--- config.mk ---
export PLATFORM = asap7
export DESIGN_NAME = player1_ctrl
export DESIGN_NICKNAME = d
export VERILOG_FILES = /design/src/rtl/bomberman_pkg.sv /design/src/rtl/player1_corner_calc.sv /design/src/rtl/player1_ctrl.sv
export SDC_FILE = /design/constraint.sdc
export NUM_CORES = 1
export LEC_CHECK = 0
export ABC_AREA = 1
export BUFFER_PORTS_ARGS = -buffer_cell BUFx2_ASAP7_75t_R
export CAP_MARGIN = 10
export CORE_MARGIN = 1
export CORE_UTILIZATION = 55
export CORNER = BC
export DETAILED_ROUTE_END_ITERATION = 8
export GPL_ROUTABILITY_DRIVEN = 0
export PLACE_DENSITY = 0.87
export SYNTH_ARGS = -nofsm -noshare
export SYNTH_HDL_FRONTEND = slang
export SYNTH_SLANG_ARGS = --single-unit
--- constraint.sdc ---
# times in ps, capacitances in fF
create_clock -name clk -period 380 [get_ports clk]
set_clock_uncertainty 5 [all_clocks]
set_input_delay 38 -clock clk [delete_from_list [all_inputs] [get_ports clk]]
set_output_delay 38 -clock clk [all_outputs]
set_load 2 [all_outputs]
--- src/rtl/bomberman_pkg.sv ---
// Shared types and constants for the player controllers: FSM states, facing
// direction, sprite frame bases and tile-query payload.
package bomberman_pkg;

    localparam int unsigned TILE_SHIFT  = 5;
    localparam int unsigned SPRITE_SIZE = 32;
    localparam int unsigned TILE_W      = 5;
    localparam int unsigned POS_W       = 11;
    localparam int unsigned CAND_W      = 12;
    localparam int unsigned SPR_W       = 3;

    localparam logic [SPR_W-1:0] SPR_DOWN = 3'd0;
    localparam logic [SPR_W-1:0] SPR_UP   = 3'd2;
    localparam logic [SPR_W-1:0] SPR_SIDE = 3'd4;
    localparam logic [SPR_W-1:0] SPR_DEAD = 3'd6;

    typedef enum logic [2:0] {IDLE, EVAL, Q1, Q2, COMMIT, DEAD} ctrl_state_t;
    typedef enum logic [1:0] {UP, DOWN, LEFT, RIGHT} dir_t;

    typedef struct packed {
        logic [TILE_W-1:0] tx;
        logic [TILE_W-1:0] ty;
    } tile_t;

    // Walk-frame base for a facing direction; left and right share frames.
    function automatic logic [SPR_W-1:0] base_sprite(input dir_t d);
        case (d)
            UP:      return SPR_UP;
            DOWN:    return SPR_DOWN;
            default: return SPR_SIDE;
        endcase
    endfunction

endpackage

--- src/rtl/player1_corner_calc.sv ---
// Candidate position, play-area bounds check and the two leading-edge corner
// tiles for one step of the 32x32 player sprite in a given direction.
module player1_corner_calc
    import bomberman_pkg::*;
#(
    parameter int STEP    = 2,
    parameter int HACTIVE = 800,
    parameter int VACTIVE = 600
) (
    input  dir_t                     dir,
    input  logic signed [POS_W-1:0] pos_x,
    input  logic signed [POS_W-1:0] pos_y,
    output logic signed [CAND_W-1:0] cand_x,
    output logic signed [CAND_W-1:0] cand_y,
    output logic                     in_bounds,
    output tile_t                    corner1,
    output tile_t                    corner2
);

    localparam logic signed [CAND_W-1:0] STEP_S = CAND_W'(STEP);
    localparam logic signed [CAND_W-1:0] MAX_X  = CAND_W'(HACTIVE - int'(SPRITE_SIZE));
    localparam logic signed [CAND_W-1:0] MAX_Y  = CAND_W'(VACTIVE - int'(SPRITE_SIZE));
    localparam logic signed [CAND_W-1:0] EDGE   = CAND_W'(SPRITE_SIZE - 1);

    logic signed [CAND_W-1:0] lead_x;
    logic signed [CAND_W-1:0] lead_y;
    logic signed [CAND_W-1:0] far_x;
    logic signed [CAND_W-1:0] far_y;

    always_comb begin
        cand_x = CAND_W'(pos_x);
        cand_y = CAND_W'(pos_y);
        case (dir)
            UP:      cand_y = cand_y - STEP_S;
            DOWN:    cand_y = cand_y + STEP_S;
            LEFT:    cand_x = cand_x - STEP_S;
            default: cand_x = cand_x + STEP_S;
        endcase

        in_bounds = !cand_x[CAND_W-1] && (cand_x <= MAX_X) &&
                    !cand_y[CAND_W-1] && (cand_y <= MAX_Y);

        // First corner sits on the leading edge; the second runs along it.
        lead_x = cand_x;
        lead_y = cand_y;
        if (dir == RIGHT) lead_x = cand_x + EDGE;
        if (dir == DOWN)  lead_y = cand_y + EDGE;

        far_x = lead_x;
        far_y = lead_y;
        if (dir == LEFT || dir == RIGHT) far_y = lead_y + EDGE;
        else                             far_x = lead_x + EDGE;

        corner1.tx = TILE_W'(lead_x >>> TILE_SHIFT);
        corner1.ty = TILE_W'(lead_y >>> TILE_SHIFT);
        corner2.tx = TILE_W'(far_x >>> TILE_SHIFT);
        corner2.ty = TILE_W'(far_y >>> TILE_SHIFT);
    end

endmodule

--- src/rtl/player1_ctrl.sv ---
// Player 1 per-frame motion, wall-collision, walk animation and death/respawn.
// Walk-frame toggling is built only when PLAYER_ANIM_EN is defined.
module player1_ctrl
    import bomberman_pkg::*;
#(
    parameter int START_X      = 32,
    parameter int START_Y      = 32,
    parameter int STEP         = 2,
    parameter int ANIM_DIV     = 8,
    parameter int DEATH_FRAMES = 60,
    parameter int HACTIVE      = 800,
    parameter int VACTIVE      = 600
) (
    input  logic                     clk,
    input  logic                     reset,
    input  logic                     frame_tick,
    input  logic                     btn_up,
    input  logic                     btn_down,
    input  logic                     btn_left,
    input  logic                     btn_right,
    input  logic                     hit,
    output logic                     map_req,
    output logic [TILE_W-1:0]        map_tx,
    output logic [TILE_W-1:0]        map_ty,
    input  logic                     map_ack,
    input  logic                     map_free,
    output logic signed [POS_W-1:0]  centerX1,
    output logic signed [POS_W-1:0]  centerY1,
    output logic [SPR_W-1:0]         sprite_num,
    output logic                     alive
);

    localparam int unsigned DCNT_W = (DEATH_FRAMES < 2) ? 1 : $clog2(DEATH_FRAMES + 1);

    if (STEP < 1 || STEP > 31 || ANIM_DIV < 1) begin : g_param_check
        $error("player1_ctrl: STEP must be 1..31 and ANIM_DIV must be >= 1");
    end

    ctrl_state_t             state_q, state_d;
    dir_t                    dir_q, dir_d;
    logic signed [POS_W-1:0] pos_x_q, pos_x_d;
    logic signed [POS_W-1:0] pos_y_q, pos_y_d;
    logic [SPR_W-1:0]        sprite_q, sprite_d;
    logic                    map_req_q, map_req_d;
    tile_t                   tile_q, tile_d;
    logic                    alive_q, alive_d;
    logic [DCNT_W-1:0]       death_cnt_q, death_cnt_d;
`ifdef PLAYER_ANIM_EN
    localparam int unsigned ACNT_W = (ANIM_DIV < 2) ? 1 : $clog2(ANIM_DIV + 1);
    logic [ACNT_W-1:0]       anim_q, anim_d;
    logic                    frame_q, frame_d;
`endif

    logic                     btn_any;
    dir_t                     btn_dir;
    dir_t                     calc_dir;
    logic signed [CAND_W-1:0] cand_x, cand_y;
    logic                     in_bounds;
    tile_t                    corner1, corner2;

    // Fixed priority up > down > left > right.
    always_comb begin
        btn_any = btn_up | btn_down | btn_left | btn_right;
        btn_dir = RIGHT;
        if      (btn_up)   btn_dir = UP;
        else if (btn_down) btn_dir = DOWN;
        else if (btn_left) btn_dir = LEFT;
        calc_dir = (state_q == EVAL) ? btn_dir : dir_q;
    end

    player1_corner_calc #(
        .STEP    (STEP),
        .HACTIVE (HACTIVE),
        .VACTIVE (VACTIVE)
    ) u_corner_calc (
        .dir       (calc_dir),
        .pos_x     (pos_x_q),
        .pos_y     (pos_y_q),
        .cand_x    (cand_x),
        .cand_y    (cand_y),
        .in_bounds (in_bounds),
        .corner1   (corner1),
        .corner2   (corner2)
    );

    always_comb begin
        state_d     = state_q;
        dir_d       = dir_q;
        pos_x_d     = pos_x_q;
        pos_y_d     = pos_y_q;
        sprite_d    = sprite_q;
        map_req_d   = map_req_q;
        tile_d      = tile_q;
        alive_d     = alive_q;
        death_cnt_d = death_cnt_q;
`ifdef PLAYER_ANIM_EN
        anim_d      = anim_q;
        frame_d     = frame_q;
`endif

        case (state_q)
            IDLE: begin
                if (frame_tick) state_d = EVAL;
            end

            EVAL: begin
                state_d = IDLE;
                if (!btn_any) begin
                    sprite_d = base_sprite(dir_q);
`ifdef PLAYER_ANIM_EN
                    anim_d  = '0;
                    frame_d = 1'b0;
`endif
                end else begin
                    dir_d = btn_dir;
`ifdef PLAYER_ANIM_EN
                    if (btn_dir != dir_q) begin
                        anim_d  = '0;
                        frame_d = 1'b0;
                    end
                    sprite_d = base_sprite(btn_dir) | {2'b00, frame_d};
`else
                    sprite_d = base_sprite(btn_dir);
`endif
                    if (in_bounds) begin
                        state_d   = Q1;
                        map_req_d = 1'b1;
                        tile_d    = corner1;
                    end
                end
            end

            Q1: begin
                if (map_req_q && map_ack) begin
                    map_req_d = 1'b0;
                    state_d   = map_free ? Q2 : IDLE;
                end
            end

            // Entered with the request low so the handshake sees a gap between queries.
            Q2: begin
                if (!map_req_q) begin
                    map_req_d = 1'b1;
                    tile_d    = corner2;
                end else if (map_ack) begin
                    map_req_d = 1'b0;
                    state_d   = map_free ? COMMIT : IDLE;
                end
            end

            COMMIT: begin
                pos_x_d = POS_W'(cand_x);
                pos_y_d = POS_W'(cand_y);
`ifdef PLAYER_ANIM_EN
                anim_d = anim_q + ACNT_W'(1);
                if (anim_d == ACNT_W'(ANIM_DIV)) begin
                    anim_d  = '0;
                    frame_d = ~frame_q;
                end
                sprite_d = base_sprite(dir_q) | {2'b00, frame_d};
`else
                sprite_d = base_sprite(dir_q);
`endif
                state_d = IDLE;
            end

            DEAD: begin
                if (frame_tick) begin
                    if (death_cnt_q <= DCNT_W'(1)) begin
                        death_cnt_d = '0;
                        pos_x_d     = POS_W'(START_X);
                        pos_y_d     = POS_W'(START_Y);
                        sprite_d    = SPR_DOWN;
                        dir_d       = DOWN;
                        alive_d     = 1'b1;
                        state_d     = IDLE;
`ifdef PLAYER_ANIM_EN
                        anim_d      = '0;
                        frame_d     = 1'b0;
`endif
                    end else begin
                        death_cnt_d = death_cnt_q - DCNT_W'(1);
                    end
                end
            end

            default: state_d = IDLE;
        endcase

        // A hit aborts anything in flight; any later ack lands in DEAD and is ignored.
        if (hit && state_q != DEAD) begin
            state_d     = DEAD;
            map_req_d   = 1'b0;
            alive_d     = 1'b0;
            sprite_d    = SPR_DEAD;
            death_cnt_d = DCNT_W'(DEATH_FRAMES);
        end
    end

    always_ff @(posedge clk) begin
        if (reset) begin
            state_q     <= IDLE;
            dir_q       <= DOWN;
            pos_x_q     <= POS_W'(START_X);
            pos_y_q     <= POS_W'(START_Y);
            sprite_q    <= SPR_DOWN;
            map_req_q   <= 1'b0;
            tile_q      <= '0;
            alive_q     <= 1'b1;
            death_cnt_q <= '0;
`ifdef PLAYER_ANIM_EN
            anim_q      <= '0;
            frame_q     <= 1'b0;
`endif
        end else begin
            state_q     <= state_d;
            dir_q       <= dir_d;
            pos_x_q     <= pos_x_d;
            pos_y_q     <= pos_y_d;
            sprite_q    <= sprite_d;
            map_req_q   <= map_req_d;
            tile_q      <= tile_d;
            alive_q     <= alive_d;
            death_cnt_q <= death_cnt_d;
`ifdef PLAYER_ANIM_EN
            anim_q      <= anim_d;
            frame_q     <= frame_d;
`endif
        end
    end

    assign map_req    = map_req_q;
    assign map_tx     = tile_q.tx;
    assign map_ty     = tile_q.ty;
    assign centerX1   = pos_x_q;
    assign centerY1   = pos_y_q;
    assign sprite_num = sprite_q;
    assign alive      = alive_q;

endmodule
# ---- After elaboration in Yosys (flattened, before gate mapping)
# Index checks and enable logic that the tools add are counted.
dict set report word_totals {
  out_inout_bits 37
  elab_cells 141
  register_bits 48
  in_bits 10
}
dict set report op_classes {
  addsub 9
  n_eq_ne 26
  muxes 53
  bitwise_logic 3
  reduce_logical 34
  n_lt_le_gt_ge 3
}
# operator count
set op_table {}
lappend op_table {{$mux 10} 7}
lappend op_table {{$pmux 12 s2} 2}
lappend op_table {{$pmux 11 s2} 2}
lappend op_table {{$add 10x6->10 const B} 4}
lappend op_table {{$mux 3} 10}
lappend op_table {{$add 11x3->12 const B} 2}
lappend op_table {{$le 12x11->1 const B} 2}
lappend op_table {{$mux 6} 4}
lappend op_table {{$sub 11x3->12 const B} 2}
lappend op_table {{$mux 11} 2}
lappend op_table {{$ne 3x3->1 const B} 7}
lappend op_table {{$pmux 10 s2} 1}
lappend op_table {{$mux 2} 9}
lappend op_table {{$ne 2x2->1 const B} 9}
lappend op_table {{$pmux 3 s5} 1}
lappend op_table {{$pmux 3 s2} 2}
lappend op_table {{$reduce_and 3->1} 4}
lappend op_table {{$reduce_and 4->1} 3}
lappend op_table {{$reduce_and 6->1} 2}
lappend op_table {{$reduce_bool 2->1} 6}
lappend op_table {{$mux 1} 10}
lappend op_table {{$pmux 3 s3} 1}
lappend op_table {{$eq 2x1->1 const B} 3}
lappend op_table {{$eq 3x2->1 const B} 2}
lappend op_table {{17 further kinds} 31}

# ---- Depth between registers and ports, before layout
# Gate-level depths: netlist of the first run.
dict set report logic_depth {
  ltp_word 15
  depth_mapped 22
}

# ---- Hierarchy
# Synthesis of the first run repeated with hierarchy kept, for this count alone.
dict set report unflattened {
  hier_cells 638
  hier_area_um2 72.448
}
# mod area_per_inst_um2 seq_area_each_um2 n_inst cells_per_inst
set by_module_without_submodules {}
lappend by_module_without_submodules {player1_ctrl 39.497 13.705 1 326}
lappend by_module_without_submodules {player1_corner_calc 32.951 0.000 1 312}

# ---- Worst setup path before layout of the first run
# Ideal clock, no wire load.
dict set report synth_path {
  path_kind {register -> register}
  from {register state_q[2]}
  to {register tile_q (netlist bit map_ty[4])}
  arrival_time_ps 397.7
  synth_period_minus_slack_ps 418.1
  n_path_buf 1
  stages_incl_launch_ff 20
  slack_ps -38.1
  setup_time_ps 15.4
  path_cell_list {DFFHQNx1 INVx2 NOR2x2 AOI21x1 NOR2x2 NOR2x2 BUFx12f FAx1 AOI21x1 OAI21x1 XNOR2x2 AOI21x1 AOI21x1 NAND2x1 OAI21x1 NAND2x2 NOR2x2 AOI21x1 NOR2x2 NOR2x2}
}
dict set report synth_between {
  elab_chain_len 11
  word_cells_on_any_way 31
  classes_between {add/sub (2); order compare (2); eq/ne (8); mux (9); reduce/logical (10)}
}
# item line
set synth_lines {}
lappend synth_lines {{start: declaration} player1_ctrl.sv:39} ;# ctrl_state_t state_q, state_d;
lappend synth_lines {{start signal: assignment} player1_ctrl.sv:216} ;# state_q <= state_d;
lappend synth_lines {{parallel branches: the longest is 11 deep, another holds $add 10x6->10} -}
lappend synth_lines {{end signal: assignment} player1_ctrl.sv:222} ;# tile_q <= tile_d;
lappend synth_lines {{end: declaration} player1_ctrl.sv:45} ;# tile_t tile_q, tile_d;
# Several ways; the timed one is not identified. The select of a mux whose other input is x is not followed.
# A chain may end at the register's enable or synchronous reset.

# ---- Worst setup path in the final report of the first run
dict set report layout_path {
  from {register state_q[0]}
  to {register tile_q (netlist bit map_ty[3])}
}
# Same word-level chain as after synthesis.

==> out/qor.txt, run 1 <==
Status - finished with violations
Failing checks - negative setup slack
DIE AREA - 168 µm²
Max Slew Vio Count - 0
Reg-to-reg critical path startpoint - state_q[0]
CTS tree - built
Peak VDD IR - 5.81 mV
Slew HR - 0.559
Largest net degree at the start of global routing - 25
Top Ports - 47
Final setup vio count - 4
Die X - 13.0 µm
P per Cell Area - 15700 nW/µm²
WL final - 1470 µm
Post-route setup slack - -6.37 ps
Cell area after layout - 81.3 µm²
Initial DRT Pass Iterations - 3
Worst r2r dst - map_ty[3]
First-pass GRT wire length - 2250 µm
Core area - 118 µm²
WL M2 - 485 µm
Remaining global-route overflow - 0
Fmax - 2.59 GHz
Max-cap viol count - 0
Root Driver - BUFx4
Final Non-Filler Cells - 807
Req. time, crit path - 412 ps
P_int - 736 µW
WL M3 - 829 µm
CTS H-tree lvls - 2
Seq pwr share - 0.186
Worst reg2reg path depth - 19
DRT iter0 DRCs - 40
Crit path largest cell delay - 57 ps
Min cycle time layout - 386 ps
Total GRT Usage - 0.103
Share of cells above drive strength 1 - 0.400
Later-pin clock latency in the skew report - 46 ps
Initial Utilization - 0.560
Worst Path Arrival - 418 ps
Worst hold path class - input port to flop
Remaining antenna violation count - 0
Worst R2R Setup Slack - -6 ps
Placed cell count - 777
Syn Std Cell Area - 66.0 µm²
Setup TNS - -18.0 ps
Hold Crit Endpoint - death_cnt_q[5]
Via count of the routed design - 5286
Min-delay src - reset
RSZ-0062 raised after global routing - yes
Detailed placement HPWL - 1110 µm
Post-layout nets - 739
Vias per cell - 6.55
Drt wl/cell - 1.82 µm
Logic pwr share - 0.692
Cell row count - 40
Worst slew pin tran - 141 ps
Leakage power - 58.3 nW
Sequential area share after synthesis - 0.199
Worst hold path depth - 3
Die Y - 13.0 µm
# diodes - 0
Area grow syn2layout - 23.2%
Fin. Hold Viols - 0
DR top layer - M5
# clock sinks - 45
Vias in the first global route - 5005
M4 Wirelength - 127 µm
Cell Area, Placed - 77.4 µm²
Startpoint types - flop
Cell variety after synth - 38
Yosys reg bits - 45
Worst path cell trace - INVx6 > BUFx6f > NAND2x2 > OAI21x1 > NAND2x2 > NOR2x2 > FAx1 > INVx1 > OA21x2 > NAND2x2 > AOI21x1 > AOI21x1 > NAND2x1 > NOR2x1 > NAND2x1 > XOR2x2 > XOR2x2 > NOR2x1 > NOR2x1
Sw Pwr - 540 µW
Slowest CP cell - DFFHQNx2
Synthesized area per cell - 0.112 µm²
# port buffers - 43
Clock power frac - 0.122
CTS clock-pin slew for the worst setup and hold paths - 23 ps
Clock buffer count from CTS - 5
Syn Inst Count - 591
Critical path type - flop to flop
Critical Path Sink Type - flop
CTS Buffer Depth - 2
DR DRC count - 0
Switch share - 0.423
Synth Warn # - 1
Worst-path fanout max - 4
Final Cycle Share - 1.02
[worst max-delay path: cells and delay by family, from the launching register on]
| kind | cells | cell delay (ps) |
|---|---|---|
| simple gates | 9 | 114 |
| compound gates | 4 | 58 |
| flops | 1 | 57 |
| fa+ha+maj | 1 | 46 |
| buf+inv | 3 | 33 |
| xor+xnor | 2 | 60 |
[worst max-delay path by stage]
| stage | slack [ps] | cells past startpoint | to | from |
|---|---|---|---|---|
| finish | -6 | 19 | map_ty[3] | state_q[0] |
| floorplan | -32 | 20 | map_ty[4] | state_q[0] |
| CTS | 0.3 | 21 | map_tx[4] | state_q[0] |
| global route | -22 | 20 | map_tx[4] | state_q[0] |
| detailed placement | -9 | 21 | map_tx[4] | state_q[0] |
| global placement | -3 | 21 | map_tx[4] | state_q[0] |
[cell usage in the layout (no fill, tap or decap), drive strengths merged, types with 7 or more instances in the layout]
cell type  instances
AND2              35
AND3              17
AO21              36
AO32              14
AOI21             45
BUF              158
DFFHQN            45
INV              106
NAND2             43
NAND3             14
NOR2              86
OA21              18
OAI21             43
XNOR2              7
XOR2              38
[power groups by stage]
stage	sequential, mW	clock [mW]	combinational [mW]
floorplan	0.240	0	0.626
finish	0.237	0.156	0.883
CTS	0.237	0.156	0.841
detailed placement	0.244	0	0.833
global placement	0.244	0	0.819
global route	0.239	0.161	0.912
[synthesized netlist by cell type]
library cell | instances | area share
BUFx3 | 4 | 0.0053
AO21x1 | 36 | 0.048
AND3x1 | 17 | 0.023
TIELOx1 | 1 | 0.00066
OAI21x1 | 43 | 0.076
AO32x1 | 14 | 0.025
BUFx4 | 1 | 0.0015
AOI22x1 | 1 | 0.0022
AND2x2 | 34 | 0.045
AND2x4 | 1 | 0.0022
OR3x1 | 2 | 0.0027
INVx1 | 101 | 0.067
AND5x1 | 1 | 0.0018
AOI21x1 | 45 | 0.080
BUFx4f | 1 | 0.0018
AO221x1 | 2 | 0.0044
BUFx12f | 1 | 0.0040
NOR2x2 | 10 | 0.022
BUFx2 | 17 | 0.019
DFFHQNx1 | 45 | 0.20
OA211x2 | 3 | 0.0053
XOR2x2 | 38 | 0.092
NOR2x1 | 76 | 0.10
INVx2 | 3 | 0.0027
FAx1 | 3 | 0.0093
OR4x1 | 2 | 0.0031
NOR3x1 | 1 | 0.0024
OR2x2 | 1 | 0.0013
NAND2x1 | 40 | 0.053
INVx5 | 1 | 0.0015
AOI211x1 | 2 | 0.0053
NAND2x2 | 3 | 0.0066
XNOR2x2 | 7 | 0.017
MAJx2 | 1 | 0.0020
NAND3x2 | 2 | 0.0088
OA21x2 | 18 | 0.028
NAND3x1 | 12 | 0.029
BUFx6f | 1 | 0.0022
[area by class of cell]
cell class | count | area, µm²
Clock buffer | 7 | 1.18
Tie cell | 3 | 0.131
Clock inverter | 1 | 0.117
Tap cell | 80 | 2.33
Multi-Input combinational cell | 415 | 46.2
Timing Repair Buffer | 151 | 13.4
Sequential cell | 45 | 13.2
Inverter | 105 | 4.72
Fill cell | 533 | 36.5
[logic make-up after synthesis]
family | Yosys count | share of synthesized area
xor gates and xnor gates | 45 | 0.109
AOI/OAI and AO/OA | 164 | 0.273
other | 1 | 0.000663
and+or+nand+nor | 202 | 0.302
DFF | 45 | 0.199
buffers and inverters | 130 | 0.105
adders and majority gates | 4 | 0.0113
[routing by layer]
layer | up-vias | GRT usage
M2 | 2798 | 0.221
M6 | 0 | 0
M1 | 2144 | -
M3 | 308 | 0.235
M4 | 36 | 0.0187
M7 | - | 0
M5 | 0 | 0.0180
[stage by stage]
stage	total power [mW]	worst slack (ps)	util	hold WS (ps)
after floorplan	0.866	-32.4	-	27.7
after detailed placement	1.08	-9.21	0.657	41.0
after global routing	1.31	-22.1	0.690	6.41
after CTS	1.23	0.337	0.674	6.98
final	1.28	-6.37	0.690	6.36
after global placement	1.06	-3.13	0.657	40.2
[flip-flops by register name (all words and copies together), names as in the netlist, 2 cells and up]
name,count
death_cnt_q,6
map_tx,5
dir_q,2
centerY1,10
map_ty,5
centerX1,10
sprite_num,2
state_q,3
[what timing repair did]
| action | CTS | global route |
|---|---|---|
| pin swaps | 2 | 21 |
| gates cloned | 0 | 1 |
| setup buffers | 5 | 16 |
| endpoints found under the hold margin | 1 | 0 |
| endpoints found under the setup margin | 4 | 11 |
| gates resized for setup | 1 | 11 |
| hold buffers | 1 | 0 |
Note: power is estimated with default switching activity, not from simulation.
==> run 2, diff against run 1 <==
--- a/config.mk
+++ b/config.mk
@@ -13,4 +13,4 @@
 export CORNER = BC
+export CTS_CLUSTER_SIZE = 25
 export DETAILED_ROUTE_END_ITERATION = 8
-export GPL_ROUTABILITY_DRIVEN = 0
 export PLACE_DENSITY = 0.87
==> constraint.sdc (replaced) <==
# times in ps, capacitances in fF
create_clock -name clk -period 380 [get_ports clk]
set_clock_uncertainty 5 [all_clocks]
set_input_delay 57 -clock clk [delete_from_list [all_inputs] [get_ports clk]]
set_output_delay 57 -clock clk [all_outputs]
set_load 2 [all_outputs]
==> out/qor.txt, run 2 (synthesized netlist as in run 1, its figures left out) <==
Leakage power - 57.3 nW (-1.8%)
Die Y - 13.0 µm (unchanged)
RSZ-0062 raised after global routing - yes
# port buffers - 43 (unchanged)
Routability Congestion - 0.575
Remaining antenna violation count - 0 (unchanged)
Fmax - 2.58 GHz (-0.28%)
Placed cell count - 782 (+0.64%)
Vias in the first global route - 5162 (+3.1%)
Root Driver - BUFx4
Worst R2R Setup Slack - -7 ps (about the same)
Worst path cell trace - BUFx6f > NOR2x2 > AOI21x1 > NOR2x2 > NOR2x2 > FAx1 > INVx1 > BUFx3 > AOI21x1 > OAI21x1 > AOI21x1 > NAND2x1 > NAND2x1 > NOR2x1 > NAND2x1 > XOR2x2 > NOR2x1 > FAx1 > XOR2x2 > NOR2x1 > NOR2x1
CTS Buffer Depth - 2 (unchanged)
Share of cells above drive strength 1 - 0.385 (-0.0156)
Hold Slack - 13.5 ps (+7.18 ps)
Initial DRT Pass Iterations - 4 (+1)
Remaining global-route overflow - 0 (unchanged)
Via count of the routed design - 5305 (+0.36%)
Worst r2r dst - map_tx[4]
Post-layout nets - 732 (-0.95%)
Worst hold path depth - 2 (-1)
Core area - 118 µm² (unchanged)
# fillers - 564 (+5.8%)
Worst-path fanout max - 5 (+1)
Reg-to-reg critical path startpoint - state_q[0]
# diodes - 0 (unchanged)
Detailed placement HPWL - 1130 µm (+1.1%)
# clock sinks - 45 (unchanged)
CTS H-tree lvls - 2 (unchanged)
CTS tree - built
Slowest CP cell - DFFHQNx2
Post-route setup slack - -7.45 ps (-1.08 ps)
Pre-CTS setup slack - -25.2 ps (-16.0 ps)
P per Cell Area - 15800 nW/µm² (+0.49%)
DR DRC count - 0 (unchanged)
Die X - 13.0 µm (unchanged)
Cell row count - 40 (unchanged)
Hold Crit Endpoint - death_cnt_q[5]
Vias per cell - 6.63 (+1.2%)
Startpoint types - flop
Final cell utilization of the core - 0.682 (-0.00743)
Hold-fix buffers at CTS - 0 (-1)
Final Non-Filler Cells - 800 (-0.87%)
Clock buffer count from CTS - 5 (unchanged)
CP most frequent cell - NOR2x1
Largest net degree at the start of global routing - 25 (unchanged)
Min cycle time layout - 387 ps (+1.08 ps)
Final setup vio count - 3 (-1)
Final Cycle Share - 1.02 (+0.00284)
First-pass GRT wire length - 2320 µm (+2.8%)
Crit path largest cell delay - 56 ps (about the same)
Top Ports - 47 (unchanged)
Slew HR - 0.572 (+0.0125)
Worst slew pin tran - 137 ps (-3.99 ps)
DRT iter0 DRCs - 125 (+210%)
Total GRT Usage - 0.106 (+0.00294)
Max Slew Vio Count - 0 (unchanged)
Later-pin clock latency in the skew report - 46 ps (about the same)
Min-delay src - reset
Most common cell after layout, fill and taps aside - INVx1
Status - finished with violations
Area grow syn2layout - 21.9%
Peak VDD IR - 6.09 mV (+4.9%)
DIE AREA - 168 µm² (unchanged)
Max-cap viol count - 0 (unchanged)
Worst Path Arrival - 419 ps (about the same)
Pwr Total - 1.27 mW (-0.60%)
Fin. Hold Viols - 0 (unchanged)
Worst reg2reg path depth - 21 (+2)
Most frequent cells in the layout - INVx1, BUFx3, NOR2x1
WL final - 1410 µm (-4.2%)
Critical path type - flop to flop
Critical Path Sink Type - flop
Req. time, crit path - 412 ps (about the same)
Initial Utilization - 0.560 (unchanged)
Failing checks - negative setup slack
Drt wl/cell - 1.76 µm (-3.4%)
Worst hold path class - input port to flop
CTS clock-pin slew for the worst setup and hold paths - 24 ps (about the same)
run 2: cell types whose count changed in the layout (fill, tap and decap cells not counted), moves of 2 or more:
| cell | before | now |
|---|---|---|
| BUFx6f | 13 | 9 |
| NAND2x1 | 36 | 40 |
| NAND2x2 | 7 | 3 |
| BUFx4f | 2 | 0 |
run 2: worst max-delay path by stage:
stage | start | endpoint | slack [ps]
2_1_floorplan | state_q[0] | map_ty[4] | -32
3_3_place_gp | btn_up | map_tx[4] | -16
3_5_place_dp | btn_up | map_tx[4] | -25
4_1_cts | state_q[0] | map_tx[4] | -5
5_1_grt | state_q[0] | map_tx[4] | -19
6_report | state_q[0] | map_tx[4] | -7
run 2: through the flow:
step | TNS (ps) | area (µm²)
final | -11.6 | 80.4
after global routing | -142 | 80.4
after CTS | -4.97 | 80.0
after detailed placement | -172 | 77.8
after global placement | -99.7 | 77.8
after floorplan | -290 | 66.1
run 2: timing repair:
item | in CTS | in global routing
pin swaps | 8 | 5
resized for setup | 1 | 2
setup buffers | 7 | 3
endpoints found under the setup margin | 10 | 12
run 2: power breakdown:
group,leakage (nW),internal (mW),switching (mW)
registers,7.28,0.218,0.0179
logic,48.7,0.420,0.439
clock network,1.34,0.105,0.0681
run 2: final cells by class:
class | instances | area [µm²] | share of cell area
clock buffer | 8 | 1.46 | 0.0181
inverter | 105 | 4.71 | 0.0586
multi-input combinational | 415 | 45.9 | 0.571
sequential | 45 | 13.2 | 0.164
tap | 80 | 2.33 | 0.0290
tie | 3 | 0.131 | 0.00163
timing repair buffer | 144 | 12.7 | 0.158
run 2: critical path, delay by kind of cell (launching register included):
family / cells / cell delay (ps)
compound gates: 4 / 47
xor+xnor: 2 / 57
fa+ha+maj: 2 / 39
buf+inv: 3 / 52
flops: 1 / 56
simple gates: 10 / 118
run 2: metal layers:
layer	vias to the layer above	global-route usage	wire, µm
M7	-	0	0
M6	0	0	0
M5	0	0.0237	42
M4	49	0.0206	130
M3	289	0.244	781
M2	2837	0.219	455
M1	2130	-	-
==> run 3, diff against run 2 <==
SYNTH_HIERARCHICAL = 1   (was default)
SYNTH_MINIMUM_KEEP_SIZE = 0   (was default)
==> out/qor.txt, run 3 <==
Yosys reg bits - 47 (+4.4%)
Worst path cell trace - INVx3 > NAND2x2 > NOR2x2 > BUFx3 > NAND2x1 > OA21x2 > NOR2x2 > FAx1 > INVx1 > NAND3x1 > OAI21x1 > NAND2x1 > INVx2 > OAI21x1 > BUFx6f > XOR2x1 > NOR3x2 > NAND3x1 > XOR2x1 > AND3x1 > AOI21x1 > AOI21x1
Slew HR - 0.555 (-0.0172)
Critical path type - flop to flop
Initial Utilization - 0.558 (-0.00184)
First-pass GRT wire length - 2420 µm (+4.5%)
Worst Path Arrival - 445 ps (+26 ps)
Most area-consuming cells after synthesis - DFFHQNx1, AOI21x1, NAND2x1
Max-cap viol count - 0 (unchanged)
Final setup vio count - 12 (+9)
Final cell utilization of the core - 0.670 (-0.0124)
# port buffers - 45 (+4.7%)
Largest net degree at the start of global routing - 31 (+24%)
Area share of the largest cell type after synthesis - 0.189 (-0.00977)
Share of cells above drive strength 1 - 0.345 (-0.0399)
Final Cycle Share - 1.09 (+0.0703)
DRT iter0 DRCs - 85 (-32%)
Ys flop type - DFFHQNx1
Sequential area share after synthesis - 0.189 (-0.00977)
Min cycle time layout - 414 ps (+26.7 ps)
CTS Buffer Depth - 2 (unchanged)
Status - finished with violations
Placed cell count - 848 (+8.4%)
Cell row count - 42 (+5.0%)
Peak VDD IR - 3.72 mV (-39%)
Slowest CP cell - DFFHQNx2
Via count of the routed design - 5615 (+5.8%)
Synth Warn # - 33 (+32)
Vias per cell - 6.50 (-2.0%)
Asr flop ratio synth - 0 (unchanged)
Req. time, crit path - 411 ps (about the same)
Synth cell count leaders - INVx1, AOI21x1, NAND2x1, OAI21x1
Synthesized area per cell - 0.114 µm² (+1.7%)
Drt wl/cell - 1.69 µm (-4.1%)
CP Buf/Inv Count - 5 (+2)
Startpoint types - flop
Die X - 13.5 µm (+4.1%)
RSZ-0062 raised after global routing - yes
Initial DRT Pass Iterations - 3 (-1)
Most common cell after layout, fill and taps aside - BUFx3
Detailed placement HPWL - 1180 µm (+4.7%)
Largest area contributor in the netlist - DFFHQNx1
Max Slew Vio Count - 0 (unchanged)
Crit path largest cell delay - 47 ps (-9 ps)
CTS tree - built
Syn Inst Count - 638 (+8.0%)
Worst reg2reg path depth - 22 (+4.8%)
Critical Path Sink Type - flop
Top Ports - 47 (unchanged)
Die Y - 13.5 µm (+4.1%)
Final Non-Filler Cells - 864 (+8.0%)
Post-layout nets - 792 (+8.2%)
# diodes - 0 (unchanged)
Cell variety after synth - 39 (+2.6%)
Setup crit start - state_q[0]
Worst R2R Setup Slack - -34 ps (-27 ps)
# clock sinks - 47 (+4.4%)
Fin. Hold Viols - 0 (unchanged)
Remaining antenna violation count - 0 (unchanged)
DR DRC count - 0 (unchanged)
Core area - 130 µm² (+10%)
Synth Net Count - 651
Routability Congestion - 0.572 (-0.45%)
Worst slew pin tran - 142 ps (+5.50 ps)
Worst hold path class - input port to flop
Most frequent cells in the layout - BUFx3, INVx1, AOI21x1
Later-pin clock latency in the skew report - 46 ps (about the same)
Area grow syn2layout - 20.1%
P per Cell Area - 12600 nW/µm² (-20%)
Crit-path leading delay family - simple AND/OR/NAND/NOR gates
WP depth - 22 (+4.8%)
CTS H-tree lvls - 2 (unchanged)
WL final - 1460 µm (+3.5%)
DIE AREA - 182 µm² (+8.3%)
Failing checks - negative setup slack
Clock buffer count from CTS - 5 (unchanged)
Hold Slack - 33.1 ps (+19.6 ps)
Total GRT Usage - 0.101 (-0.00444)
Syn Std Cell Area - 72.4 µm² (+9.8%)
Reg-to-reg critical path startpoint - state_q[0]
Fmax - 2.41 GHz (-6.4%)
Root Driver - BUFx4
Pwr Total - 1.10 mW (-14%)
Leakage power - 60.2 nW (+5.0%)
Crit path capture - map_tx[4]
Post-route setup slack - -34.2 ps (-26.7 ps)
CTS clock-pin slew for the worst setup and hold paths - 24 ps (about the same)
Worst-path fanout max - 4 (-1)
Remaining global-route overflow - 0 (unchanged)
Worst r2r dst - map_tx[4]
Pre-CTS setup slack - -40.6 ps (-15.4 ps)
Most frequent cell after synthesis - INVx1
Vias in the first global route - 5478 (+6.1%)
[run 3: changes by cell type after synthesis, moves of 5 or more]
cell,before,now
AND2x2,34,19
AO21x1,36,18
AO32x1,14,0
AOI21x1,45,97
INVx1,101,106
NAND2x1,40,83
NAND2x2,3,10
NOR2x1,76,47
NOR3x1,1,9
OA21x2,18,9
OAI21x1,43,59
XOR2x1,0,5
XOR2x2,38,27
[run 3: layout make-up]
| cell class | count | area (µm²) |
|---|---|---|
| inverter | 116 | 5.41 |
| sequential | 47 | 13.7 |
| timing repair buffer | 162 | 13.7 |
| multi-input combinational | 446 | 50.8 |
| tie | 1 | 0.0437 |
| clock inverter | 3 | 0.292 |
| clock buffer | 5 | 0.510 |
| fill | 583 | 42.8 |
| tap | 84 | 2.45 |
[run 3: logic make-up after synthesis]
family                     count (synthesis)  synth area share
buffers and inverters                    144             0.111
xor gates and xnor gates                  40            0.0900
adders and majority gates                  3           0.00845
and+or+nand+nor                          214             0.303
DFF                                       47             0.189
AOI/OAI and AO/OA                        189             0.298
other                                      1          0.000604
[run 3: per-stage QoR]
step	TNS, ps	cell area [µm²]
final	-332	87.0
after global routing	-518	87.0
after CTS	-321	86.7
after detailed placement	-423	85.3
after global placement	-394	85.3
after floorplan	-566	72.6
[run 3: worst min-delay path by stage]
stage	startpoint	endpoint	slack, ps	cells past startpoint
global route	map_ack	state_q[1]	32	4
global placement	dir_q[0]	dir_q[0]	32	1
finish	map_ack	state_q[1]	33	4
detailed placement	dir_q[0]	dir_q[0]	33	1
floorplan	dir_q[0]	dir_q[0]	31	1
CTS	map_ack	state_q[1]	33	4
[run 3: what timing repair did]
| item | 4_1_cts | 5_1_grt |
|---|---|---|
| gates cloned | 1 | 0 |
| setup endpoints to repair | 12 | 12 |
| hold buffers | 0 | 0 |
| pin swaps | 20 | 15 |
| gates resized for setup | 2 | 2 |
| setup buffers | 6 | 2 |
| hold endpoints to repair | 0 | 0 |
[run 3: report_power, final]
group	switching (mW)	total, mW	internal, mW
registers	0.00894	0.227	0.218
clock network	0.0747	0.113	0.0382
logic	0.403	0.756	0.352
[run 3: layer usage]
metal,share of wire,routed length (µm),up-vias,track usage
M3,0.55,797,262,0.231
M2,0.36,523,3052,0.210
M7,0,0,-,0
M4,0.075,109,31,0.0258
M6,0,0,0,0
M1,-,-,2270,-
M5,0.020,29,0,0.0194
[run 3: worst reg2reg max path, stage delays in order, from the launching register on]
cell and delay (ps):
DFFHQNx2 47, INVx3 9, NAND2x2 11, NOR2x2 13, BUFx3 16, NAND2x1 7, OA21x2 28, NOR2x2 19
FAx1 25, INVx1 17, NAND3x1 18, OAI21x1 15, NAND2x1 17, INVx2 7, OAI21x1 14, BUFx6f 18
XOR2x1 23, NOR3x2 17, NAND3x1 21, XOR2x1 18, AND3x1 21, AOI21x1 8, AOI21x1 11
